`config.mk`:
```
export PLATFORM = ihp-sg13g2
export DESIGN_NAME = hw_barrier_array
export DESIGN_NICKNAME = d
export VERILOG_FILES = /design/src/rtl/hw_barrier_pkg.sv /design/src/rtl/hw_barrier_slot.sv /design/src/rtl/hw_barrier_array.sv
export SDC_FILE = /design/constraint.sdc
export NUM_CORES = 1
export LEC_CHECK = 0
export BUFFER_PORTS_ARGS = -buffer_cell sg13g2_buf_4
export CORE_ASPECT_RATIO = 0.6
export CORE_UTILIZATION = 45
export DETAILED_ROUTE_END_ITERATION = 7
export GPL_TIMING_DRIVEN = 0
export PLACE_DENSITY = 0.67
export SYNTH_ARGS = -nofsm -noshare
export SYNTH_HDL_FRONTEND = slang
export SYNTH_SLANG_ARGS = --single-unit
```
`constraint.sdc`:
```
create_clock -name clk_i -period 3.96 [get_ports clk_i]
set_input_delay 0.396 -clock clk_i [delete_from_list [all_inputs] [get_ports clk_i]]
set_output_delay 0.396 -clock clk_i [all_outputs]
set_load 0.01 [all_outputs]
```
`src/rtl/hw_barrier_pkg.sv`:
```
// Shared register indices, config record and popcount helper for the hardware barrier array.
// Pure declarations: no latency, no flow control.
package hw_barrier_pkg;

   localparam logic [2:0] BARR_STATUS = 3'd0;
   localparam logic [2:0] BARR_PART   = 3'd1;
   localparam logic [2:0] BARR_TARGET = 3'd2;
   localparam logic [2:0] BARR_THRESH = 3'd3;
   localparam logic [2:0] BARR_GEN    = 3'd4;

   typedef struct packed {
      logic [31:0] part;
      logic [31:0] target;
      logic [5:0]  thresh;
   } barr_cfg_t;

   function automatic logic [5:0] popcount32(input logic [31:0] v);
      logic [5:0] n;
      n = '0;
      for (int i = 0; i < 32; i++) n = n + 6'(v[i]);
      return n;
   endfunction

endpackage

```
`src/rtl/hw_barrier_slot.sv`:
```
// One barrier: arrival mask, config, generation counter; event registered 1 cycle after the completing trigger.
// No backpressure: triggers are always accepted, a same-cycle cfg write takes priority and drops them.
module hw_barrier_slot
   import hw_barrier_pkg::*;
#(
   parameter int NB_CORES = 8,
   parameter int GEN_W    = 8
) (
   input  logic                clk_i,
   input  logic                rst_ni,
   input  logic [NB_CORES-1:0] trig,
   input  logic                cfg_we,
   input  logic [2:0]          cfg_reg,
   input  logic [31:0]         cfg_wdata,
   output logic [NB_CORES-1:0] status,
   output barr_cfg_t           cfg,
   output logic [GEN_W-1:0]    gen,
   output logic [NB_CORES-1:0] evt,
   output logic                busy
);

   localparam logic [31:0] CORE_MASK = (NB_CORES >= 32) ? 32'hFFFF_FFFF
                                                        : ((32'd1 << NB_CORES) - 32'd1);

   logic [NB_CORES-1:0] part_m;
   logic [NB_CORES-1:0] target_m;
   logic [NB_CORES-1:0] arr;
   logic [NB_CORES-1:0] nxt;
   logic [5:0]          cnt;
   logic                hit;
   logic                full;
   logic                done;

   assign part_m   = cfg.part[NB_CORES-1:0];
   assign target_m = cfg.target[NB_CORES-1:0];
   assign arr      = trig & part_m;
   assign nxt      = status | arr;
   assign hit      = |arr;
   assign cnt      = popcount32(32'(nxt));
   assign full     = (part_m != '0) && (nxt == part_m);
   // Completion is only evaluated when a participant actually arrives.
   assign done     = hit && !cfg_we && ((cfg.thresh == 6'd0) ? full : (cnt >= cfg.thresh));
   assign busy     = |status;

   always_ff @(posedge clk_i) begin
      if (!rst_ni) begin
         status <= '0;
         cfg    <= '0;
         gen    <= '0;
         evt    <= '0;
      end else begin
         evt <= '0;
         if (cfg_we) begin
            case (cfg_reg)
               BARR_STATUS: status <= '0;
               BARR_PART: begin
                  cfg.part <= cfg_wdata & CORE_MASK;
                  status   <= '0;
               end
               BARR_TARGET: cfg.target <= cfg_wdata & CORE_MASK;
               BARR_THRESH: cfg.thresh <= cfg_wdata[5:0];
               default: ;
            endcase
         end else if (done) begin
            // Surplus arrivals in the completing cycle are absorbed here.
            status <= '0;
            gen    <= gen + 1'b1;
            evt    <= target_m;
         end else begin
            status <= nxt;
         end
      end
   end

endmodule

```
`src/rtl/hw_barrier_array.sv`:
```
// NB_BARR hardware barriers with cfg decode, trigger/event transpose and registered cfg response.
// Grant is combinational (never stalls); response valid and read data 1 cycle after grant.
module hw_barrier_array
   import hw_barrier_pkg::*;
#(
   parameter int NB_CORES = 8,
   parameter int NB_BARR  = 8,
   parameter int GEN_W    = 8,
   parameter int ADDR_W   = 10
) (
   input  logic                              clk_i,
   input  logic                              rst_ni,
   input  logic [NB_CORES-1:0][NB_BARR-1:0]  trig_i,
   output logic [NB_CORES-1:0][NB_BARR-1:0]  barr_evt_o,
   output logic [NB_BARR-1:0]                barr_busy_o,
   input  logic                              cfg_req_i,
   input  logic                              cfg_wen_i,
   input  logic [ADDR_W-1:0]                 cfg_add_i,
   input  logic [31:0]                       cfg_wdata_i,
   output logic                              cfg_gnt_o,
   output logic                              cfg_r_valid_o,
   output logic [31:0]                       cfg_r_rdata_o
);

   localparam int IDX_W = ADDR_W - 5;

   logic [IDX_W-1:0]    barr_idx;
   logic [2:0]          reg_idx;
   logic                in_range;
   logic [31:0]         rd_dat;
   logic                unused_addr;

   logic [NB_CORES-1:0] trig_t   [NB_BARR];
   logic [NB_CORES-1:0] evt_t    [NB_BARR];
   logic [NB_CORES-1:0] status_a [NB_BARR];
   barr_cfg_t           cfg_a    [NB_BARR];
   logic [GEN_W-1:0]    gen_a    [NB_BARR];
   logic [NB_BARR-1:0]  slot_we;

   assign barr_idx    = cfg_add_i[ADDR_W-1:5];
   assign reg_idx     = cfg_add_i[4:2];
   assign in_range    = (32'(barr_idx) < 32'(NB_BARR));
   assign unused_addr = ^cfg_add_i[1:0];
   assign cfg_gnt_o   = cfg_req_i;

   always_comb begin
      for (int b = 0; b < NB_BARR; b++)
         for (int c = 0; c < NB_CORES; c++)
            trig_t[b][c] = trig_i[c][b];
   end

   always_comb begin
      for (int c = 0; c < NB_CORES; c++)
         for (int b = 0; b < NB_BARR; b++)
            barr_evt_o[c][b] = evt_t[b][c];
   end

   for (genvar b = 0; b < NB_BARR; b++) begin : g_slot
      assign slot_we[b] = cfg_req_i && !cfg_wen_i && in_range && (32'(barr_idx) == 32'(b));

      hw_barrier_slot #(
         .NB_CORES (NB_CORES),
         .GEN_W    (GEN_W)
      ) u_slot (
         .clk_i     (clk_i),
         .rst_ni    (rst_ni),
         .trig      (trig_t[b]),
         .cfg_we    (slot_we[b]),
         .cfg_reg   (reg_idx),
         .cfg_wdata (cfg_wdata_i),
         .status    (status_a[b]),
         .cfg       (cfg_a[b]),
         .gen       (gen_a[b]),
         .evt       (evt_t[b]),
         .busy      (barr_busy_o[b])
      );
   end

   always_comb begin
      rd_dat = '0;
      for (int b = 0; b < NB_BARR; b++) begin
         if (in_range && (32'(barr_idx) == 32'(b))) begin
            case (reg_idx)
               BARR_STATUS: rd_dat = 32'(status_a[b]);
               BARR_PART:   rd_dat = cfg_a[b].part;
               BARR_TARGET: rd_dat = cfg_a[b].target;
               BARR_THRESH: rd_dat = 32'(cfg_a[b].thresh);
               BARR_GEN:    rd_dat = 32'(gen_a[b]);
               default:     rd_dat = '0;
            endcase
         end
      end
   end

   always_ff @(posedge clk_i) begin
      if (!rst_ni) begin
         cfg_r_valid_o <= 1'b0;
         cfg_r_rdata_o <= '0;
      end else begin
         cfg_r_valid_o <= cfg_req_i;
         cfg_r_rdata_o <= (cfg_req_i && cfg_wen_i) ? rd_dat : '0;
      end
   end

endmodule

```
==> flow_summary.ini, run 1 <==
[run_status]
status = completed

[clock_tree]
cts_hold_buf = 0
root_buffer = buf_16
cts-resized-gates = 0
cts_num_sinks = 377
clkTransAtPathRegs_ps = 30
cts_post_setup_buffers_inserted = 0
cts_tree = built
clk_latency_ps = 290
clockBufferDepth = 3
cts-htree-levels = 3
cts-buffers-inserted = 57

[die]
fp-row-count = 64
ios = 216
floorplan.initialDensity = 0.460
dieArea_um2 = 126000
die_y_um = 282
tapCellCount = 0
die_x_um = 447
design.core.area_um2 = 99400

[route]
first_pass_iters = 5
postRouteAntennaNets = 0
via_count = 26000
dr_wl_metal4_um = 9350
via_per_inst = 6.46
drc = 0
dr.first_iter.drc_count = 2277
routed_wl_um = 146000
top_layer = Metal5
drt-metal2-wl_um = 55900
wl_per_cell_um = 36.3
wl_metal3_um = 76700

[final_layout]
seqCellArea_um2 = 18500
fillers = 5707
num-nets-final = 4126
final_cell_mix = buf_1, nand2_1, dfrbpq_1, tiehi, a21oi_1
final_common_cell = buf_1
largest_reg_flops = 176
multi_input_area_um2 = 22200
diodes = 0
area_growth_pct = 19.0
drive_gt1_frac = 0.0931

[sta]
fanout_violations = 0
finalCritPeriodShare = 0.921
fin_tns_setup_ps = 0
skew_ps = 9.25
finalSetupViolations = 0
fin_crit_ps = 3650
whs_ps = 300
rsz0062_at_grt = false
fmax_ghz = 0.274
finalHoldViolCount = 0
slew_headroom = 0.671
worst_slew_pin_slew_ps = 824
maxSlewViolCount = 0

[logic_synthesis]
synth.avg_cell_area_um2 = 14.0
yosys_warnings = 1
synthFlopType = dfrbpq_1
yosys.area.top_type_share = 0.404
netlist_instances = 3262
synth_area_leaders = dfrbpq_1, a21oi_1, nand2_1
syn_area_um2 = 45700
synth_largest_area_cell = dfrbpq_1
synth.distinct_cells = 44
yosysSeqAreaShare = 0.404
ys_ff_latch = 377

[critical_path]
worstPathMaxFanout = 8
worstSetupPathType = in2reg
cp_data_arrival_time_ps = 3770
cp-start-kind = primary input
end_kind = register
required_ps = 4080
reg2regPathDepth = 20

[global_routing]
grt_pass1_wl_um = 205000
grt_max_degree = 9
grt_pass1_vias = 25400
globalRouteTotalUtil = 0.145
grt-ovfl-total = 0
antenna_found_initial = 0

[placed_design]
portBuffers = 140
hpwl_um = 118000
gp_congestion = 0.599

[power_and_ir_drop]
power.leakage_nw = 3080
max-vdd-ir-drop_uv = 5100
cellPowerDensity_nw_per_um2 = 164

[min_path]
worstHoldPathCells = 1
holdCritPathClass = reg2reg

[run]
max-cap-violations = 0
layout make-up:
class,count,share of cell area
Inverter,104,0.0104
Buffer,508,0.0820
Tie cell,401,0.0535
Multi-Input combinational cell,2271,0.408
Clock inverter,1,0.000100
Sequential cell,377,0.339
Timing Repair Buffer,296,0.0581
Clock buffer,58,0.0483
per-layer routing:
metal / vias to the layer above / GRT usage
Metal1: 12600 / -
Metal4: 170 / 0.00901
Metal5: - / 0.00973
Metal2: 12000 / 0.274
Metal3: 1243 / 0.284
worst max-delay path, cell delays in order:
cell and delay [ps]:
buf_4 70, buf_1 150, buf_1 310, buf_1 220
buf_1 390, buf_1 350, buf_1 430, buf_1 280
buf_1 370, mux4_1 240, a22oi_1 90, nor2_1 60
a221oi_1 160, a21oi_1 220
cell usage after synthesis, types with 8 or more instances:
library cell	number
o21ai_1	269
a21o_1	56
and2_1	123
nand3b_1	8
nand2b_1	44
nand3_1	145
nor2b_1	19
buf_1	363
nand2_1	399
nor2_1	171
or2_1	37
nor3_1	97
or3_1	11
and4_1	9
buf_2	94
a21oi_2	18
nor4_1	61
a221oi_1	44
nand4_1	44
buf_8	19
or4_1	12
dfrbpq_1	377
xor2_1	17
inv_1	104
mux4_1	11
xnor2_1	70
a22oi_1	175
a21oi_1	350
and3_1	12
buf_4	30
mux2_1	56
metrics by stage:
stage | worst slack (ps) | std cells | util | total power [mW] | instance area [um^2]
2_1_floorplan | 1660 | 3661 | - | 5.37 | 48600
3_3_place_gp | 783 | 3801 | 0.510 | 5.55 | 50700
3_5_place_dp | 251 | 3957 | 0.521 | 5.59 | 51800
4_1_cts | 596 | 4016 | 0.548 | 8.87 | 54400
5_1_grt | 419 | 4016 | 0.548 | 9.05 | 54400
6_report | 312 | 4016 | 0.548 | 8.91 | 54400
power by group:
group | internal (mW) | switching (mW) | total (mW)
clock network | 2.13 | 1.20 | 3.33
logic | 0.0942 | 0.321 | 0.416
registers | 5.16 | 0.000228 | 5.16
total | 7.39 | 1.52 | 8.91
final timing paths:
check	slack (ps)	from	endpoint
worst max-delay path	310	cfg_add_i[3]	cfg_r_rdata_o[3]$_SDFF_PN0_
worst min-delay path	300	g_slot[5].u_slot.cfg[8]$_SDFFE_PN0P_	g_slot[5].u_slot.evt[2]$_SDFF_PP0_
worst max register to register	870	g_slot[2].u_slot.status[6]$_SDFFE_PN0P_	g_slot[2].u_slot.status[7]$_SDFFE_PN0P_
worst min register to register	300	g_slot[5].u_slot.cfg[8]$_SDFFE_PN0P_	g_slot[5].u_slot.evt[2]$_SDFF_PP0_
cell families (layout without fill, tap and decap cells):
family / Yosys count / after routing / share of synthesized area
AOI/OAI and AO/OA: 913 / 913 / 0.200
and+or+nand+nor: 1203 / 1203 / 0.227
muxes: 68 / 68 / 0.0318
xor gates and xnor gates: 87 / 87 / 0.0276
other: 2 / 401 / 0.000317
DFF: 377 / 377 / 0.404
buffers and inverters: 612 / 967 / 0.110
No activity file was read; power rests on OpenSTA's default activity.
==> run 2: changes to the inputs <==
PLACE_DENSITY = 0.66   (was 0.67)
SYNTH_HIERARCHICAL = 1   (was default)
==> run 2 against run 1 <==
Against the previous run: design area grew 23%; combinational power grew 55%; via count grew 20%; total power grew 11%; final cell count grew 27%; critical path depth is the same; clock skew grew 5.5 ps.
==> flow_summary.ini, run 2 <==
[run_status]
status = completed

[global_routing]
grt-ovfl-total = 0
globalRouteTotalUtil = 0.146
grt_pass1_vias = 30900
grt_max_degree = 9
antenna_found_initial = 0
grt_pass1_wl_um = 243000

[final_layout]
largest_reg_flops = 176
num-nets-final = 5208
final_cell_mix = buf_1, dfrbpq_1, tiehi, tielo, a22oi_1
fillers = 6732
diodes = 0
seqCellArea_um2 = 19600
area_growth_pct = 23.9
final_common_cell = buf_1
drive_gt1_frac = 0.0884
multi_input_area_um2 = 28400

[critical_path]
cp_top_family = buffers and inverters
reg2regPathDepth = 12
cp_data_arrival_time_ps = 3450
reg2reg_to = g_slot[4].u_slot/evt[5]$_SDFF_PP0_
r2r_slack_ps = 1130
end_kind = register
cp-start-kind = primary input
path_depth = 14
path_cells = buf_4, buf_1, buf_1, buf_8, buf_8, buf_1, buf_4, buf_1, buf_2, buf_1, a221oi_1, nor3_1, nor4_1, a21oi_1
slowest_stage = buf_1
path_buf_inv = 10
worstSetupPathType = in2reg
crit_top_cell = buf_1
worstPathMaxFanout = 8
max_stage_delay_ps = 400
reg2reg_from = g_slot[4].u_slot/status[2]$_SDFFE_PN0P_
required_ps = 4100

[run]
max-cap-violations = 0

[power_and_ir_drop]
cellPowerDensity_nw_per_um2 = 148
power_mw = 9.90
power.leakage_nw = 3540
max-vdd-ir-drop_uv = 14800

[logic_synthesis]
synthFlopType = dfrbpq_1
synth_largest_area_cell = dfrbpq_1
yosysSeqAreaShare = 0.364
ys_ff_latch = 401
netlist_instances = 3854
synth_area_leaders = dfrbpq_1, a22oi_1, mux2_1
yosys.area.top_type_share = 0.364
synth.avg_cell_area_um2 = 14.0
synth_most_common_cell = buf_1
syn_area_um2 = 54000
synthTopCellsByCount = buf_1, dfrbpq_1, a22oi_1
synth.distinct_cells = 44
yosys_warnings = 11

[route]
routed_wl_um = 170000
postRouteAntennaNets = 0
wl_per_cell_um = 33.2
drc = 0
first_pass_iters = 5
dr.first_iter.drc_count = 2498
via_per_inst = 6.13
via_count = 31300

[min_path]
hp-start = g_slot[5].u_slot/cfg[10]$_SDFFE_PN0P_
holdCritPathClass = reg2reg
hold_end = g_slot[5].u_slot/evt[4]$_SDFF_PP0_
worstHoldPathCells = 1

[clock_tree]
clk_latency_ps = 310
clockBufferDepth = 3
cts_post_setup_buffers_inserted = 0
cts_num_sinks = 401
root_buffer = buf_16
cts-buffers-inserted = 60
cts_hold_buf = 0
cts-htree-levels = 3
clkTransAtPathRegs_ps = 30
cts-resized-gates = 0
cts_tree = built

[die]
ios = 216
floorplan.initialDensity = 0.457
design.core.area_um2 = 118000
die_y_um = 303
dieArea_um2 = 146000
tapCellCount = 0
fp-row-count = 70
die_x_um = 482

[sta]
finalSetupViolations = 0
fanout_violations = 0
slew_headroom = 0.762
worst_slew_pin_slew_ps = 598
rsz0062_at_grt = false
fmax_ghz = 0.302
fin_crit_ps = 3310
finalCritPeriodShare = 0.836
skew_ps = 14.8
fin_tns_setup_ps = 0
finalHoldViolCount = 0
maxSlewViolCount = 0

[placed_design]
hpwl_um = 138000
portBuffers = 188
gp_congestion = 0.523
-- run 2: cell types whose count changed after synthesis, moves of 60 or more --
| cell | before | now |
|---|---|---|
| mux2_1 | 56 | 192 |
| nand2_1 | 399 | 324 |
| nor3_1 | 97 | 178 |
| and2_1 | 123 | 183 |
| nand2b_1 | 44 | 130 |
| buf_1 | 363 | 468 |
| a22oi_1 | 175 | 350 |
-- run 2: worst max path at each step --
| stage | from | endpoint | slack, ps |
|---|---|---|---|
| 5_1_grt | cfg_add_i[3] | cfg_r_rdata_o[2]$_SDFF_PN0_ | 610 |
| 6_report | cfg_add_i[3] | cfg_r_rdata_o[2]$_SDFF_PN0_ | 650 |
| 4_1_cts | cfg_add_i[3] | cfg_r_rdata_o[2]$_SDFF_PN0_ | 700 |
| 2_1_floorplan | trig_i[31] | g_slot[7].u_slot/gen[5]$_SDFFE_PN0P_ | 1860 |
| 3_3_place_gp | cfg_add_i[8] | g_slot[3].u_slot/cfg[38]$_SDFFE_PN0P_ | 1100 |
| 3_5_place_dp | cfg_add_i[3] | cfg_r_rdata_o[2]$_SDFF_PN0_ | 350 |
-- run 2: power by group --
| group | internal, mW | switching, mW |
|---|---|---|
| logic | 0.229 | 0.416 |
| clock network | 2.42 | 1.34 |
| registers | 5.49 | 0.00144 |
-- run 2: area by class of cell --
cell class | count | share of cell area
buffer | 578 | 0.0784
clock buffer | 66 | 0.0447
clock inverter | 1 | 0.0000813
inverter | 121 | 0.00989
multi-input combinational | 2737 | 0.423
sequential | 401 | 0.293
tie | 785 | 0.0850
timing repair buffer | 414 | 0.0652
-- run 2: per-stage QoR --
step                      setup WS [ps]   util  instances  hold WS (ps)  cell area (um^2)
after floorplan                    1860      -       4622           263             59600
after global placement             1100  0.527       4810           283             62300
after detailed placement            353  0.541       5036           290             64000
after CTS                           705  0.567       5103           260             67000
after global routing                611  0.567       5103           255             67000
final                               650  0.567       5103           290             67000
-- run 2: per-layer routing --
layer / wire length (um) / global-route usage / up-vias
Metal1: - / - / 15500
Metal2: 68200 / 0.283 / 14400
Metal3: 89400 / 0.283 / 1281
Metal4: 9180 / 0.00739 / 148
Metal5: 2890 / 0.00661 / -
-- run 2: cells by family (layout without fill, tap and decap cells) --
kind of cell           count (synthesis)  count (layout)  synth area share
AO/OA/AOI/OAI                       1031            1031             0.197
XOR/XNOR                              67              67            0.0180
buffers and inverters                699            1180             0.109
flip-flops                           401             401             0.364
multiplexers                         203             203            0.0712
other                                 17             785           0.00228
AND/OR/NAND/NOR                     1436            1436             0.238
